File: src/rtl/reset_sequencer_pkg.sv
// Shared definitions for the reset sequencer: FSM encoding, board defaults
// and width helpers used to size the stage index and delay counters.
package reset_sequencer_pkg;

  typedef enum logic [1:0] {
    S_HOLD = 2'd0,
    S_WAIT = 2'd1,
    S_DONE = 2'd2
  } seq_state_t;

  // Defaults for the 12 MHz board clock (TIMEOUT is roughly 100 us).
  localparam int DEFAULT_STAGE_DELAY = 12;
  localparam int DEFAULT_TIMEOUT     = 1200;

  function automatic int idx_width(input int n);
    return (n > 1) ? $clog2(n) : 1;
  endfunction

  function automatic int cnt_width(input int delay, input int timeout);
    return $clog2(((delay > timeout) ? delay : timeout) + 1);
  endfunction

endpackage

File: src/rtl/reset_sync.sv
// Async-assert / sync-deassert reset synchroniser. A 1 is shifted in after
// i_rst_n rises; the output goes high SYNC_STAGES edges later.
module reset_sync #(
  parameter int SYNC_STAGES = 2
) (
  input  logic clk,
  input  logic i_rst_n,
  output logic o_rst_n_sync
);

  logic [SYNC_STAGES-1:0] chain_q;
  logic [SYNC_STAGES-1:0] chain_d;

  always_comb begin
    chain_d = {chain_q[SYNC_STAGES-2:0], 1'b1};
  end

  always_ff @(posedge clk or negedge i_rst_n) begin
    if (!i_rst_n) begin
      chain_q <= '0;
    end else begin
      chain_q <= chain_d;
    end
  end

  assign o_rst_n_sync = chain_q[SYNC_STAGES-1];

endmodule

File: src/rtl/reset_sequencer.sv
// Releases NUM_STAGES downstream reset domains one after another, waiting for
// each domain's ready (or a timeout) before starting the next stage delay.
module reset_sequencer
  import reset_sequencer_pkg::*;
#(
  parameter  int NUM_STAGES  = 4,
  parameter  int SYNC_STAGES = 2,
  parameter  int STAGE_DELAY = DEFAULT_STAGE_DELAY,
  parameter  int TIMEOUT     = DEFAULT_TIMEOUT,
  localparam int IDX_W       = idx_width(NUM_STAGES),
  localparam int CNT_W       = cnt_width(STAGE_DELAY, TIMEOUT)
) (
  input  logic                  clk,
  input  logic                  i_rst_n,
  input  logic                  i_soft_rst,
  input  logic [NUM_STAGES-1:0] i_stage_ready,
  output logic [NUM_STAGES-1:0] o_rst,
  output logic                  o_done,
  output logic                  o_timeout,
  output logic [IDX_W-1:0]      o_fault_stage
);

  logic                  rel_sync;
  seq_state_t            state_q, state_d;
  logic [IDX_W-1:0]      stage_q, stage_d;
  logic [CNT_W-1:0]      cnt_q, cnt_d;
  logic [NUM_STAGES-1:0] rst_q, rst_d;
  logic                  done_q, done_d;
  logic                  timeout_q, timeout_d;
  logic [IDX_W-1:0]      fault_q, fault_d;
  logic                  ready_sel;

  reset_sync #(
    .SYNC_STAGES (SYNC_STAGES)
  ) u_reset_sync (
    .clk          (clk),
    .i_rst_n      (i_rst_n),
    .o_rst_n_sync (rel_sync)
  );

  // Only the ready bit of the stage currently being awaited matters.
  always_comb begin
    ready_sel = 1'b0;
    for (int i = 0; i < NUM_STAGES; i++) begin
      if (stage_q == IDX_W'(i)) ready_sel = i_stage_ready[i];
    end
  end

  always_comb begin
    state_d   = state_q;
    stage_d   = stage_q;
    cnt_d     = cnt_q;
    rst_d     = rst_q;
    done_d    = done_q;
    timeout_d = timeout_q;
    fault_d   = fault_q;
    if (i_soft_rst) begin
      state_d   = S_HOLD;
      stage_d   = '0;
      cnt_d     = '0;
      rst_d     = '1;
      done_d    = 1'b0;
      timeout_d = 1'b0;
      fault_d   = '0;
    end else if (rel_sync) begin
      case (state_q)
        S_HOLD: begin
          if (cnt_q == CNT_W'(STAGE_DELAY - 1)) begin
            for (int i = 0; i < NUM_STAGES; i++) begin
              if (stage_q == IDX_W'(i)) rst_d[i] = 1'b0;
            end
            cnt_d   = '0;
            state_d = S_WAIT;
          end else begin
            cnt_d = cnt_q + 1'b1;
          end
        end
        S_WAIT: begin
          // A late ready on the timeout edge still counts as a clean handshake.
          if (ready_sel || (cnt_q == CNT_W'(TIMEOUT - 1))) begin
            if (!ready_sel) begin
              timeout_d = 1'b1;
              fault_d   = stage_q;
            end
            cnt_d = '0;
            if (stage_q == IDX_W'(NUM_STAGES - 1)) begin
              state_d = S_DONE;
              done_d  = 1'b1;
            end else begin
              stage_d = stage_q + 1'b1;
              state_d = S_HOLD;
            end
          end else begin
            cnt_d = cnt_q + 1'b1;
          end
        end
        S_DONE: begin
          state_d = S_DONE;
        end
        default: begin
          state_d = S_HOLD;
        end
      endcase
    end
  end

  always_ff @(posedge clk or negedge i_rst_n) begin
    if (!i_rst_n) begin
      state_q   <= S_HOLD;
      stage_q   <= '0;
      cnt_q     <= '0;
      rst_q     <= '1;
      done_q    <= 1'b0;
      timeout_q <= 1'b0;
      fault_q   <= '0;
    end else begin
      state_q   <= state_d;
      stage_q   <= stage_d;
      cnt_q     <= cnt_d;
      rst_q     <= rst_d;
      done_q    <= done_d;
      timeout_q <= timeout_d;
      fault_q   <= fault_d;
    end
  end

  assign o_rst         = rst_q;
  assign o_done        = done_q;
  assign o_timeout     = timeout_q;
  assign o_fault_stage = fault_q;

endmodule
File: config.mk
export PLATFORM = asap7
export DESIGN_NAME = reset_sequencer
export DESIGN_NICKNAME = d
export VERILOG_FILES = /design/src/rtl/reset_sequencer_pkg.sv /design/src/rtl/reset_sync.sv /design/src/rtl/reset_sequencer.sv
export SDC_FILE = /design/constraint.sdc
export NUM_CORES = 1
export LEC_CHECK = 0
export ABC_AREA = 0
export BUFFER_PORTS_ARGS = -buffer_cell BUFx4_ASAP7_75t_R
export CAP_MARGIN = 0
export CORE_MARGIN = 1
export CORE_UTILIZATION = 40
export CORNER = TC
export CTS_CLUSTER_SIZE = 8
export DETAILED_ROUTE_END_ITERATION = 16
export GPL_TIMING_DRIVEN = 0
export SETUP_SLACK_MARGIN = 10.0
export SYNTH_ARGS = -nofsm -noshare
export SYNTH_HDL_FRONTEND = slang
export SYNTH_HIERARCHICAL = 1
export SYNTH_MINIMUM_KEEP_SIZE = 0
export SYNTH_SLANG_ARGS = --single-unit
File: constraint.sdc
# times in ps, capacitances in fF
create_clock -name clk -period 660 [get_ports clk]
set_input_delay 132 -clock clk [delete_from_list [all_inputs] [get_ports clk]]
set_output_delay 132 -clock clk [all_outputs]
set_load 2 [all_outputs]
==> qor.csv, run 1 <==
metric,value,unit
io_buffers,14,
dp_hpwl,249.5,um
status,finished clean,
vias_per_cell,5.697,
firstDrtPassIters,2,
cts_tree,done,
hold-path-endpoint,u_reset_sync/chain_q[1],
rr_worst_depth,8,
instances_no_fill,231,
drive_gt1_share,30.73,%
yosys_register_bits,25,
r2r_end,cnt_q[7],
maxSlewHeadroom,74.27,%
cp.required,693,ps
cp_max_fo,10,
drt_iter0_drc,32,
grt_overflow,0,
grt_pass1_wl,571,um
finalClockSkew,5.141,ps
synth_top_cell_by_area,DFFASRHQNx1,
rsz0062_at_grt,no,
p_leak,18.26,nW
crit_path_end_kind,flop,
cts-resized-gates,0,
vias,1316,
ys_async_sr_fraction,100.0,%
setup_viol,0,
diodes,0,
track_usage,5.046,%
die_h,9.254,um
die_w,9.254,um
slew_violations,0,
gp_congestion,0.5386,
setup-tns-final,0,ps
seq_area,9.477,sq um
start_util,41.76,%
cts_made_buffers,3,
postSynthCellCount,137,
synthTopCellsByArea,"DFFASRHQNx1 45%, NOR2x2 6.2%, XNOR2x2 5.3%, AND3x1 3.7%, INVx1 3.7%",
final_antenna_net_count,0,
area_delta_synth_final,20.36,%
hold_buffers,0,
synth_ff_type,DFFASRHQNx1,
p_per_area,2671,nW/um^2
wl_per_cell,1.407,um
ys_warn_count,33,
route.detailed.drc,0,
grt_pass1_vias,1240,
fin_crit_sh,46.01,%
finalCriticalPeriod,303.7,ps
cts-root-buf,BUFx2,
synth_area,21.05,sq um
grt_start_max_net_pins,26,
cp_data_arrival_time,336,ps
max_freq,3293,MHz
maxCapViolations,0,
cts.sinks,25,
min_from,u_reset_sync/chain_q[0],
ios,15,
reg2reg_setup_slack,363,ps
cts_setup_buffers,0,
synth.top_cell.area_share,45.01,%
ys_types,32,
hold_viol,0,
dp_cells,227,
final_nets,187,
core_area,50.42,sq um
postSynthAreaPerCell,0.1537,sq um
tightest_slew,82.32,ps
ir_worst_vdd,935.6,uV
reg2reg_from,u_reset_sync/chain_q[1],
hold_depth,1,
hold_path.class,flop to flop,
die-area,85.64,sq um
multi_input_area,9.900,sq um
wl,325,um
clock_latency,49,ps
cts.path.max_buffers,2,
clk_pin_slew,41,ps
rows,26,
num-fill-cells,279,
htreeDepth,1,
synth_seq_area_share,45.01,%
power,67.68,uW
crit_type,primary input to flop,
start_kind,primary input,
-- critical path, stage by stage --
cell	delay (ps)
BUFx4	24
BUFx2	35
INVx1	50
AND4x1	40
AND3x1	28
AO22x1	24
-- state kept, by name, indices dropped and copies added (netlist names) --
register / cells
cnt_q: 11
o_done: 1
o_fault_stage: 2
o_rst: 4
o_timeout: 1
stage_q: 2
state_q: 2
u_reset_sync/chain_q: 2
-- how the worst max path moves through the flow --
stage,startpoint,end,slack [ps],depth (start not counted)
6_report,i_soft_rst,stage_q[1],356,6
4_1_cts,i_soft_rst,stage_q[1],358,6
5_1_grt,i_soft_rst,stage_q[1],349,6
3_3_place_gp,i_soft_rst,stage_q[1],302,6
3_5_place_dp,i_soft_rst,stage_q[1],302,6
2_1_floorplan,i_soft_rst,cnt_q[7],343,6
-- stage by stage --
| stage | util (%) | setup slack [ps] | area, sq um | hold WS [ps] |
|---|---|---|---|---|
| after floorplan | - | 343.3 | 22.10 | 51.39 |
| after global placement | 49.68 | 301.9 | 25.05 | 52.50 |
| after detailed placement | 49.68 | 301.8 | 25.05 | 52.96 |
| after CTS | 50.26 | 358.1 | 25.34 | 50.55 |
| after global routing | 50.26 | 349.1 | 25.34 | 51.60 |
| final | 50.26 | 356.3 | 25.34 | 49.40 |
-- power breakdown --
part	switching [mW]	total, mW	leakage, nW	internal [mW]
Sequential	0.00220	0.0331	3.95	0.0309
Clock	0.0128	0.0190	0.273	0.00621
Combinational	0.00910	0.0156	14.0	0.00647
Total	0.0241	0.0677	18.3	0.0436
-- cell families after synthesis --
logic type	count (synthesis)	share of synthesized area, %
other	2	0.4155
xor gates and xnor gates	10	7.756
and+or+nand+nor	53	25.83
buffers and inverters	25	7.548
AOI/OAI and AO/OA	22	13.43
DFF	25	45.01
-- cell usage after synthesis (2+ instances only) --
library cell  instances
INVx3                 2
DFFASRHQNx1          25
NOR2x1                4
OAI22x1               2
AO211x2               2
NOR2x2                9
OR3x1                 6
NAND2x1               4
OR2x2                 4
BUFx6f                2
AO21x1                5
AOI21x1               4
XNOR2x1               2
AND2x2                4
OR4x1                 4
AND4x1                6
INVx1                18
OAI21x1               5
XNOR2x2               7
TIEHIx1               2
AND3x1                9
-- metal layers --
| layer | routed length, um | vias up | GRT usage, % | share of wire, % |
|---|---|---|---|---|
| M1 | - | 513 | - | - |
| M2 | 137 | 736 | 11.77 | 42 |
| M3 | 155 | 60 | 9.862 | 48 |
| M4 | 26 | 7 | 1.558 | 8.0 |
| M5 | 6 | 0 | 1.430 | 1.8 |
| M6 | 0 | 0 | 0 | 0 |
| M7 | 0 | - | 0 | 0 |
-- cells in the final DEF, fill, tap and decap left out, drive strengths merged, types with 2 or more instances in the layout --
cell type / count
OR3: 6
OR2: 4
XNOR2: 9
OR4: 4
AO211: 2
DFFASRHQN: 25
AND4: 6
NAND2: 4
INV: 20
NOR2: 13
AND2: 4
AOI21: 4
BUF: 23
OAI22: 2
AO21: 5
OAI21: 5
AND3: 9
TIEHI: 26
-- area by class of cell --
| type | count | share of cell area (%) |
|---|---|---|
| Multi-Input combinational cell | 85 | 39.07 |
| Sequential cell | 25 | 37.40 |
| Tap cell | 52 | 5.984 |
| Timing Repair Buffer | 14 | 5.639 |
| Tie cell | 26 | 4.488 |
| Inverter | 20 | 3.682 |
| Buffer | 5 | 2.589 |
| Clock buffer | 4 | 1.151 |
(Power assumes the default switching activity.)
==> run 2: changes to the inputs <==
Settings changed: ABC_AREA 0 to 1.
Clock period 660 ps to 260 ps, I/O delays scaled along.
==> run 2 against run 1 <==
The run now ends with setup timing unresolved. Flip-flop and latch count stayed put. Clock power grew to 2.6 times the previous value. Global-route usage hardly changed. Utilization is 1.2 points higher. Sequential share of layout area is 7.8 points lower. Hold slack worse by 46 ps. First-iteration DRC count is 19% lower. Non-clock buffer count is 18 higher. Design area is 26% higher. Synthesized cell count is 35% higher. Register-to-register slack worse by 370 ps.
==> qor.csv, run 2 <==
metric,value,unit
status,"finished, violations left",
violations,setup timing,
firstDrtPassIters,2,
largest_reg_flops,11,
path_cells,NOR2x1 > NAND2x1 > OAI21x1 > NOR2x2 > AOI21x1 > OAI21x1 > BUFx6f > AND3x4,
final_cell_mix,"36 x NAND2x1, 26 x TIEHIx1, 25 x DFFASRHQNx1, 23 x INVx1",
ys_types,30,
grt_pass1_wl,658,um
final_common_cell,NAND2x1,
synth.top_cell.area_share,36.91,%
dp_hpwl,290.3,um
grt_overflow,0,
core_area,62.15,sq um
clk_pin_slew,42,ps
hold_viol,0,
diodes,0,
synth_seq_area_share,36.91,%
area_delta_synth_final,24.59,%
rows,29,
maxSlewHeadroom,79.94,%
p_leak,24.51,nW
cts-root-buf,BUFx2,
maxCapViolations,0,
grt_pass1_vias,1515,
io_buffers,13,
synthTopCellsByArea,"DFFASRHQNx1 37%, NAND2x1 13%, OAI21x1 8.6%, AND3x4 7.2%, NOR2x1 4.1%",
slew_violations,0,
crit_path_end_kind,flop,
synth_ff_type,DFFASRHQNx1,
die-area,100.2,sq um
layout_setup_ws,-12.33,ps
regMostFlops,cnt_q,
crit_type,flop to flop,
cts_made_buffers,3,
cp.required,296,ps
start_util,41.31,%
ios,15,
crit_path_max_incr_delay,88,ps
finalClockSkew,4.932,ps
postSynthAreaPerCell,0.1388,sq um
p_per_area,12730,nW/um^2
vias,1592,
cts.path.max_buffers,2,
fin_crit_sh,104.7,%
ys_async_sr_fraction,100.0,%
finalCriticalPeriod,272.3,ps
max_freq,3672,MHz
cp_max_fo,10,
seq_area,9.477,sq um
clock_latency,50,ps
synth_area,25.68,sq um
yosys_register_bits,25,
track_usage,5.075,%
cpMaxStageDelayCell,DFFASRHQNx1,
route.detailed.drc,0,
wl_m3,173,um
tightest_slew,64.18,ps
vias_per_cell,5.237,
place_ws,-21.78,ps
hold_path.class,primary input to async pin,
die_h,10.01,um
top_layer,M5,
start_kind,flop,
power,407.1,uW
drive_gt1_share,32.52,%
cp_data_arrival_time,308,ps
ir_worst_vdd,2942,uV
die_w,10.01,um
dp_cells,280,
ys_warn_count,33,
yosysMostFrequentCell,NAND2x1,
gp_congestion,0.5179,
synth_common_cells,"37 x NAND2x1, 25 x DFFASRHQNx1, 23 x INVx1",
wl_m2,167,um
final_nets,254,
grt_start_max_net_pins,26,
cpMostUsedCell,OAI21x1,
postSynthCellCount,185,
final_antenna_net_count,0,
fin_hold_ws,3.538,ps
num-fill-cells,351,
htreeDepth,1,
wl_per_cell,1.230,um
postLayoutCoreUtil,51.47,%
cts_tree,done,
setup_viol,17,
rsz0062_at_grt,yes,
drt_iter0_drc,26,
wl_m4,18,um
instances_no_fill,304,
synth_top_cell_by_area,DFFASRHQNx1,
wl,374,um
cts.sinks,25,
multi_input_area,14.04,sq um
## run 2: cell count changes after synthesis, sizes merged, moves of 4 or more
| cell | previous run | this run |
|---|---|---|
| NAND2 | 4 | 38 |
| OAI21 | 5 | 19 |
| INV | 20 | 33 |
| XNOR2 | 9 | 0 |
| NAND3 | 0 | 7 |
| AND4 | 6 | 0 |
| AND3 | 9 | 14 |
| NOR2 | 13 | 17 |
| OR4 | 4 | 0 |
## run 2: kinds of logic (layout without fill, tap and decap cells)
family / after synthesis / in the layout / share of synthesized area (%)
AND/OR/NAND/NOR: 90 / 90 / 40.15
buffers and inverters: 37 / 74 / 8.291
AO/OA/AOI/OAI: 30 / 30 / 13.63
flip-flops: 25 / 25 / 36.91
other: 2 / 26 / 0.3407
XOR/XNOR: 1 / 1 / 0.6814
## run 2: per-stage QoR
stage | TNS (ps) | cell area [sq um]
floorplan | -54.77 | 26.73
global route | -327.0 | 31.99
finish | -149.7 | 31.99
detailed placement | -293.7 | 29.74
CTS | -188.9 | 31.49
global placement | -311.6 | 29.74
## run 2: timing repair
action	CTS	global route
setup buffers	15	5
hold endpoints to repair	0	0
hold buffers	0	0
resized for setup	2	1
pin swaps	6	4
endpoints found under the setup margin	22	19
## run 2: area by class of cell
| type | instances | share of cell area (%) |
|---|---|---|
| clock buffers | 4 | 0.9116 |
| flip-flops and latches | 25 | 29.63 |
| inverters | 33 | 5.333 |
| plain buffers | 4 | 1.413 |
| repair buffers | 33 | 9.982 |
| well taps | 58 | 5.287 |
| tie cells | 26 | 3.555 |
| multi-input cells | 121 | 43.89 |
## run 2: path summary, 6_finish.rpt
kind | from | endpoint | slack [ps] | cells after the start
hold reg to reg | u_reset_sync/chain_q[0] | u_reset_sync/chain_q[1] | 49 | 1
min in group clk | i_soft_rst | o_timeout | 6 | 2
setup / recovery | stage_q[0] | cnt_q[6] | -12 | 8
setup reg to reg | stage_q[0] | cnt_q[6] | -12 | 8
hold / removal | i_rst_n | u_reset_sync/chain_q[0] | 4 | 1
max in group asynchronous | i_rst_n | o_rst[2] | 212 | 1
## run 2: report_power, final
part	switching, mW	internal, mW	leakage, nW
clock network	0.0335	0.0158	0.273
registers	0.0166	0.109	4.02
logic	0.127	0.105	20.2
total	0.177	0.230	24.5
## run 2: worst max-delay path, delay by kind of cell, from the launching register on
kind            cells  cell delay, ps
buf+inv             1              27
compound gates      3              48
flops               1              88
simple gates        4              92
## run 2: metal layers
layer | vias to the layer above | GRT usage [%]
M2 | 869 | 12.47
M4 | 16 | 1.143
M5 | 0 | 1.830
M3 | 41 | 9.365
M6 | 0 | 0
M7 | - | 0
M1 | 666 | -
==> run 3: changes to the inputs <==
Settings changed: GPL_TIMING_DRIVEN 0 to default, SYNTH_HIERARCHICAL 1 to default, SYNTH_MINIMUM_KEEP_SIZE 0 to default.
==> run 3 against run 2 <==
The flow still finishes with violations (setup timing). Via count grew 7.0%. Routed wire length grew 8.0%. Cell count grew 6.9%. First-iteration DRC count grew 85%. Sequential power is essentially flat. Clock-buffer cell count is the same. Sequential share of layout area shrank 1.1 points. Combinational power grew 2%. Largest cell class unchanged. Highest routed layer unchanged.
==> qor.csv, run 3 <==
metric,value,unit
cp_max_fo,5,
die_h,9.790,um
final_nets,277,
diodes,0,
finalClockSkew,4.575,ps
ios,15,
cts-root-buf,BUFx2,
yosys.area_share.simple,33.81,%
cts_tree,done,
stdcell_area,33.23,sq um
start_util,41.58,%
route.detailed.drc,0,
start_kind,flop,
synth_seq_area_share,39.04,%
firstDrtPassIters,2,
setup_viol,18,
synthAdderAreaFrac,0,%
io_buffers,14,
synth_top_cell_by_area,DFFASRHQNx1,
cp_data_arrival_time,313,ps
drive_gt1_share,32.71,%
drt_iter0_drc,48,
cp.required,297,ps
synth_area,24.28,sq um
synthTopCellsByArea,"DFFASRHQNx1 39%, OAI21x1 12%, NAND2x1 7.9%, INVx1 6.1%, NOR2x1 5.4%",
cts_made_buffers,3,
violations,setup timing,
gp_congestion,0.5222,
grt_overflow,0,
yosysMostFrequentCell,INVx1,
p_per_area,12800,nW/um^2
synth_common_cells,"34 x INVx1, 25 x DFFASRHQNx1, 24 x OAI21x1",
ys_warn_count,1,
max_freq,3626,MHz
hold_viol,0,
postSynthAreaPerCell,0.1319,sq um
final_antenna_net_count,0,
cts.sinks,25,
final_cell_mix,"40 x BUFx3, 34 x INVx1, 26 x TIEHIx1, 25 x DFFASRHQNx1, 24 x OAI21x1",
rsz0062_at_grt,yes,
synth.top_cell.area_share,39.04,%
die-area,95.84,sq um
synth_ff_type,DFFASRHQNx1,
power,425.4,uW
synth_comb_area_leader,simple AND/OR/NAND/NOR gates,
slew_violations,0,
layout_setup_ws,-15.77,ps
dp_hpwl,331.1,um
finalCriticalPeriod,275.8,ps
clock_latency,51,ps
grt_start_max_net_pins,26,
place_ws,-21.10,ps
crit_type,flop to flop,
crit_path_end_kind,flop,
place_area,31.30,sq um
status,"finished, violations left",
vias_per_cell,5.243,
area_delta_synth_final,36.88,%
num-fill-cells,326,
maxCapViolations,0,
synth_compound_area_share,17.48,%
hold_path.class,primary input to async pin,
ir_worst_vdd,3387,uV
grt_pass1_vias,1707,
core_area,58.38,sq um
setup-tns-final,-148.7,ps
clk_pin_slew,45,ps
synthXorXnorAreaFrac,0.6607,%
wl_per_cell,1.243,um
ys_types,28,
maxSlewHeadroom,78.77,%
fin_crit_sh,106.1,%
track_usage,5.651,%
die_w,9.790,um
regMostFlops,cnt_q,
p_leak,27.38,nW
htreeDepth,1,
yosys_register_bits,25,
grt_pass1_wl,708,um
ys_async_sr_fraction,100.0,%
postSynthCellCount,184,
vias,1704,
rows,28,
final_common_cell,BUFx3,
cts.path.max_buffers,2,
largest_reg_flops,11,
tightest_slew,67.94,ps
wl,404,um
run 3: changes by cell type after synthesis, moves of 4 or more:
cell	previous run	this run
NAND2x1	37	22
INVx1	23	34
AND3x4	9	0
AND3x1	5	11
AO21x1	2	7
OAI21x1	19	24
NOR2x2	5	1
NOR3x1	1	5
run 3: metal layers:
metal  up-vias  GRT usage [%]  wire (um)
M7           -              0          0
M6           0              0          0
M1         717              -          -
M5           0          2.096         12
M2         937          13.32        177
M3          37          11.33        201
M4          13         0.7541         12
run 3: kinds of logic after synthesis:
group | after synthesis
AND/OR/NAND/NOR | 77
buffers and inverters | 42
AO/OA/AOI/OAI | 38
flip-flops | 25
XOR/XNOR | 1
other | 1
run 3: final cells by class:
class	count	area (sq um)	area share, %
sequential	25	9.477	28.52
tie	26	1.137	3.423
timing repair buffer	58	5.511	16.59
inverter	40	1.954	5.880
tap	56	1.633	4.914
clock buffer	4	0.4228	1.272
multi-input combinational	116	13.09	39.40
run 3: metrics by stage:
| step | instances | hold WS, ps | util (%) |
|---|---|---|---|
| floorplan | 209 | 25.33 | - |
| global placement | 310 | 47.55 | 53.62 |
| detailed placement | 310 | 47.33 | 53.62 |
| CTS | 323 | 1.522 | 56.59 |
| global route | 325 | 1.584 | 56.92 |
| finish | 325 | 2.998 | 56.92 |
run 3: final timing paths:
path                                              start                       to  slack (ps)  cells after the start
worst max register to register               stage_q[1]               stage_q[0]         -16                      9
max in group asynchronous                       i_rst_n                 o_rst[3]         214                      1
worst max-delay path                         stage_q[1]               stage_q[0]         -16                      9
worst min register to register  u_reset_sync.chain_q[0]  u_reset_sync.chain_q[1]          45                      1
worst min-delay path                            i_rst_n               stage_q[0]           3                      1
min in group clk                             i_soft_rst                o_timeout          33                      3
run 3: what timing repair did:
item | CTS | global route
resized for setup | 7 | 1
setup endpoints to repair | 23 | 23
pin swaps | 24 | 10
hold buffers | 0 | 0
setup buffers | 9 | 2
run 3: worst max-delay path, stage by stage (launching register included):
cell	delay (ps)
DFFASRHQNx1	88
NOR2x1	29
INVx3	11
OAI22x1	18
NOR2x2	19
INVx4	11
OAI21x1	13
BUFx3	26
OR3x1	32
NAND2x1	13
run 3: where the power goes:
| part | total (mW) | internal (mW) | switching [mW] |
|---|---|---|---|
| Sequential | 0.124 | 0.108 | 0.0158 |
| Combinational | 0.237 | 0.114 | 0.123 |
| Clock | 0.0639 | 0.0281 | 0.0358 |
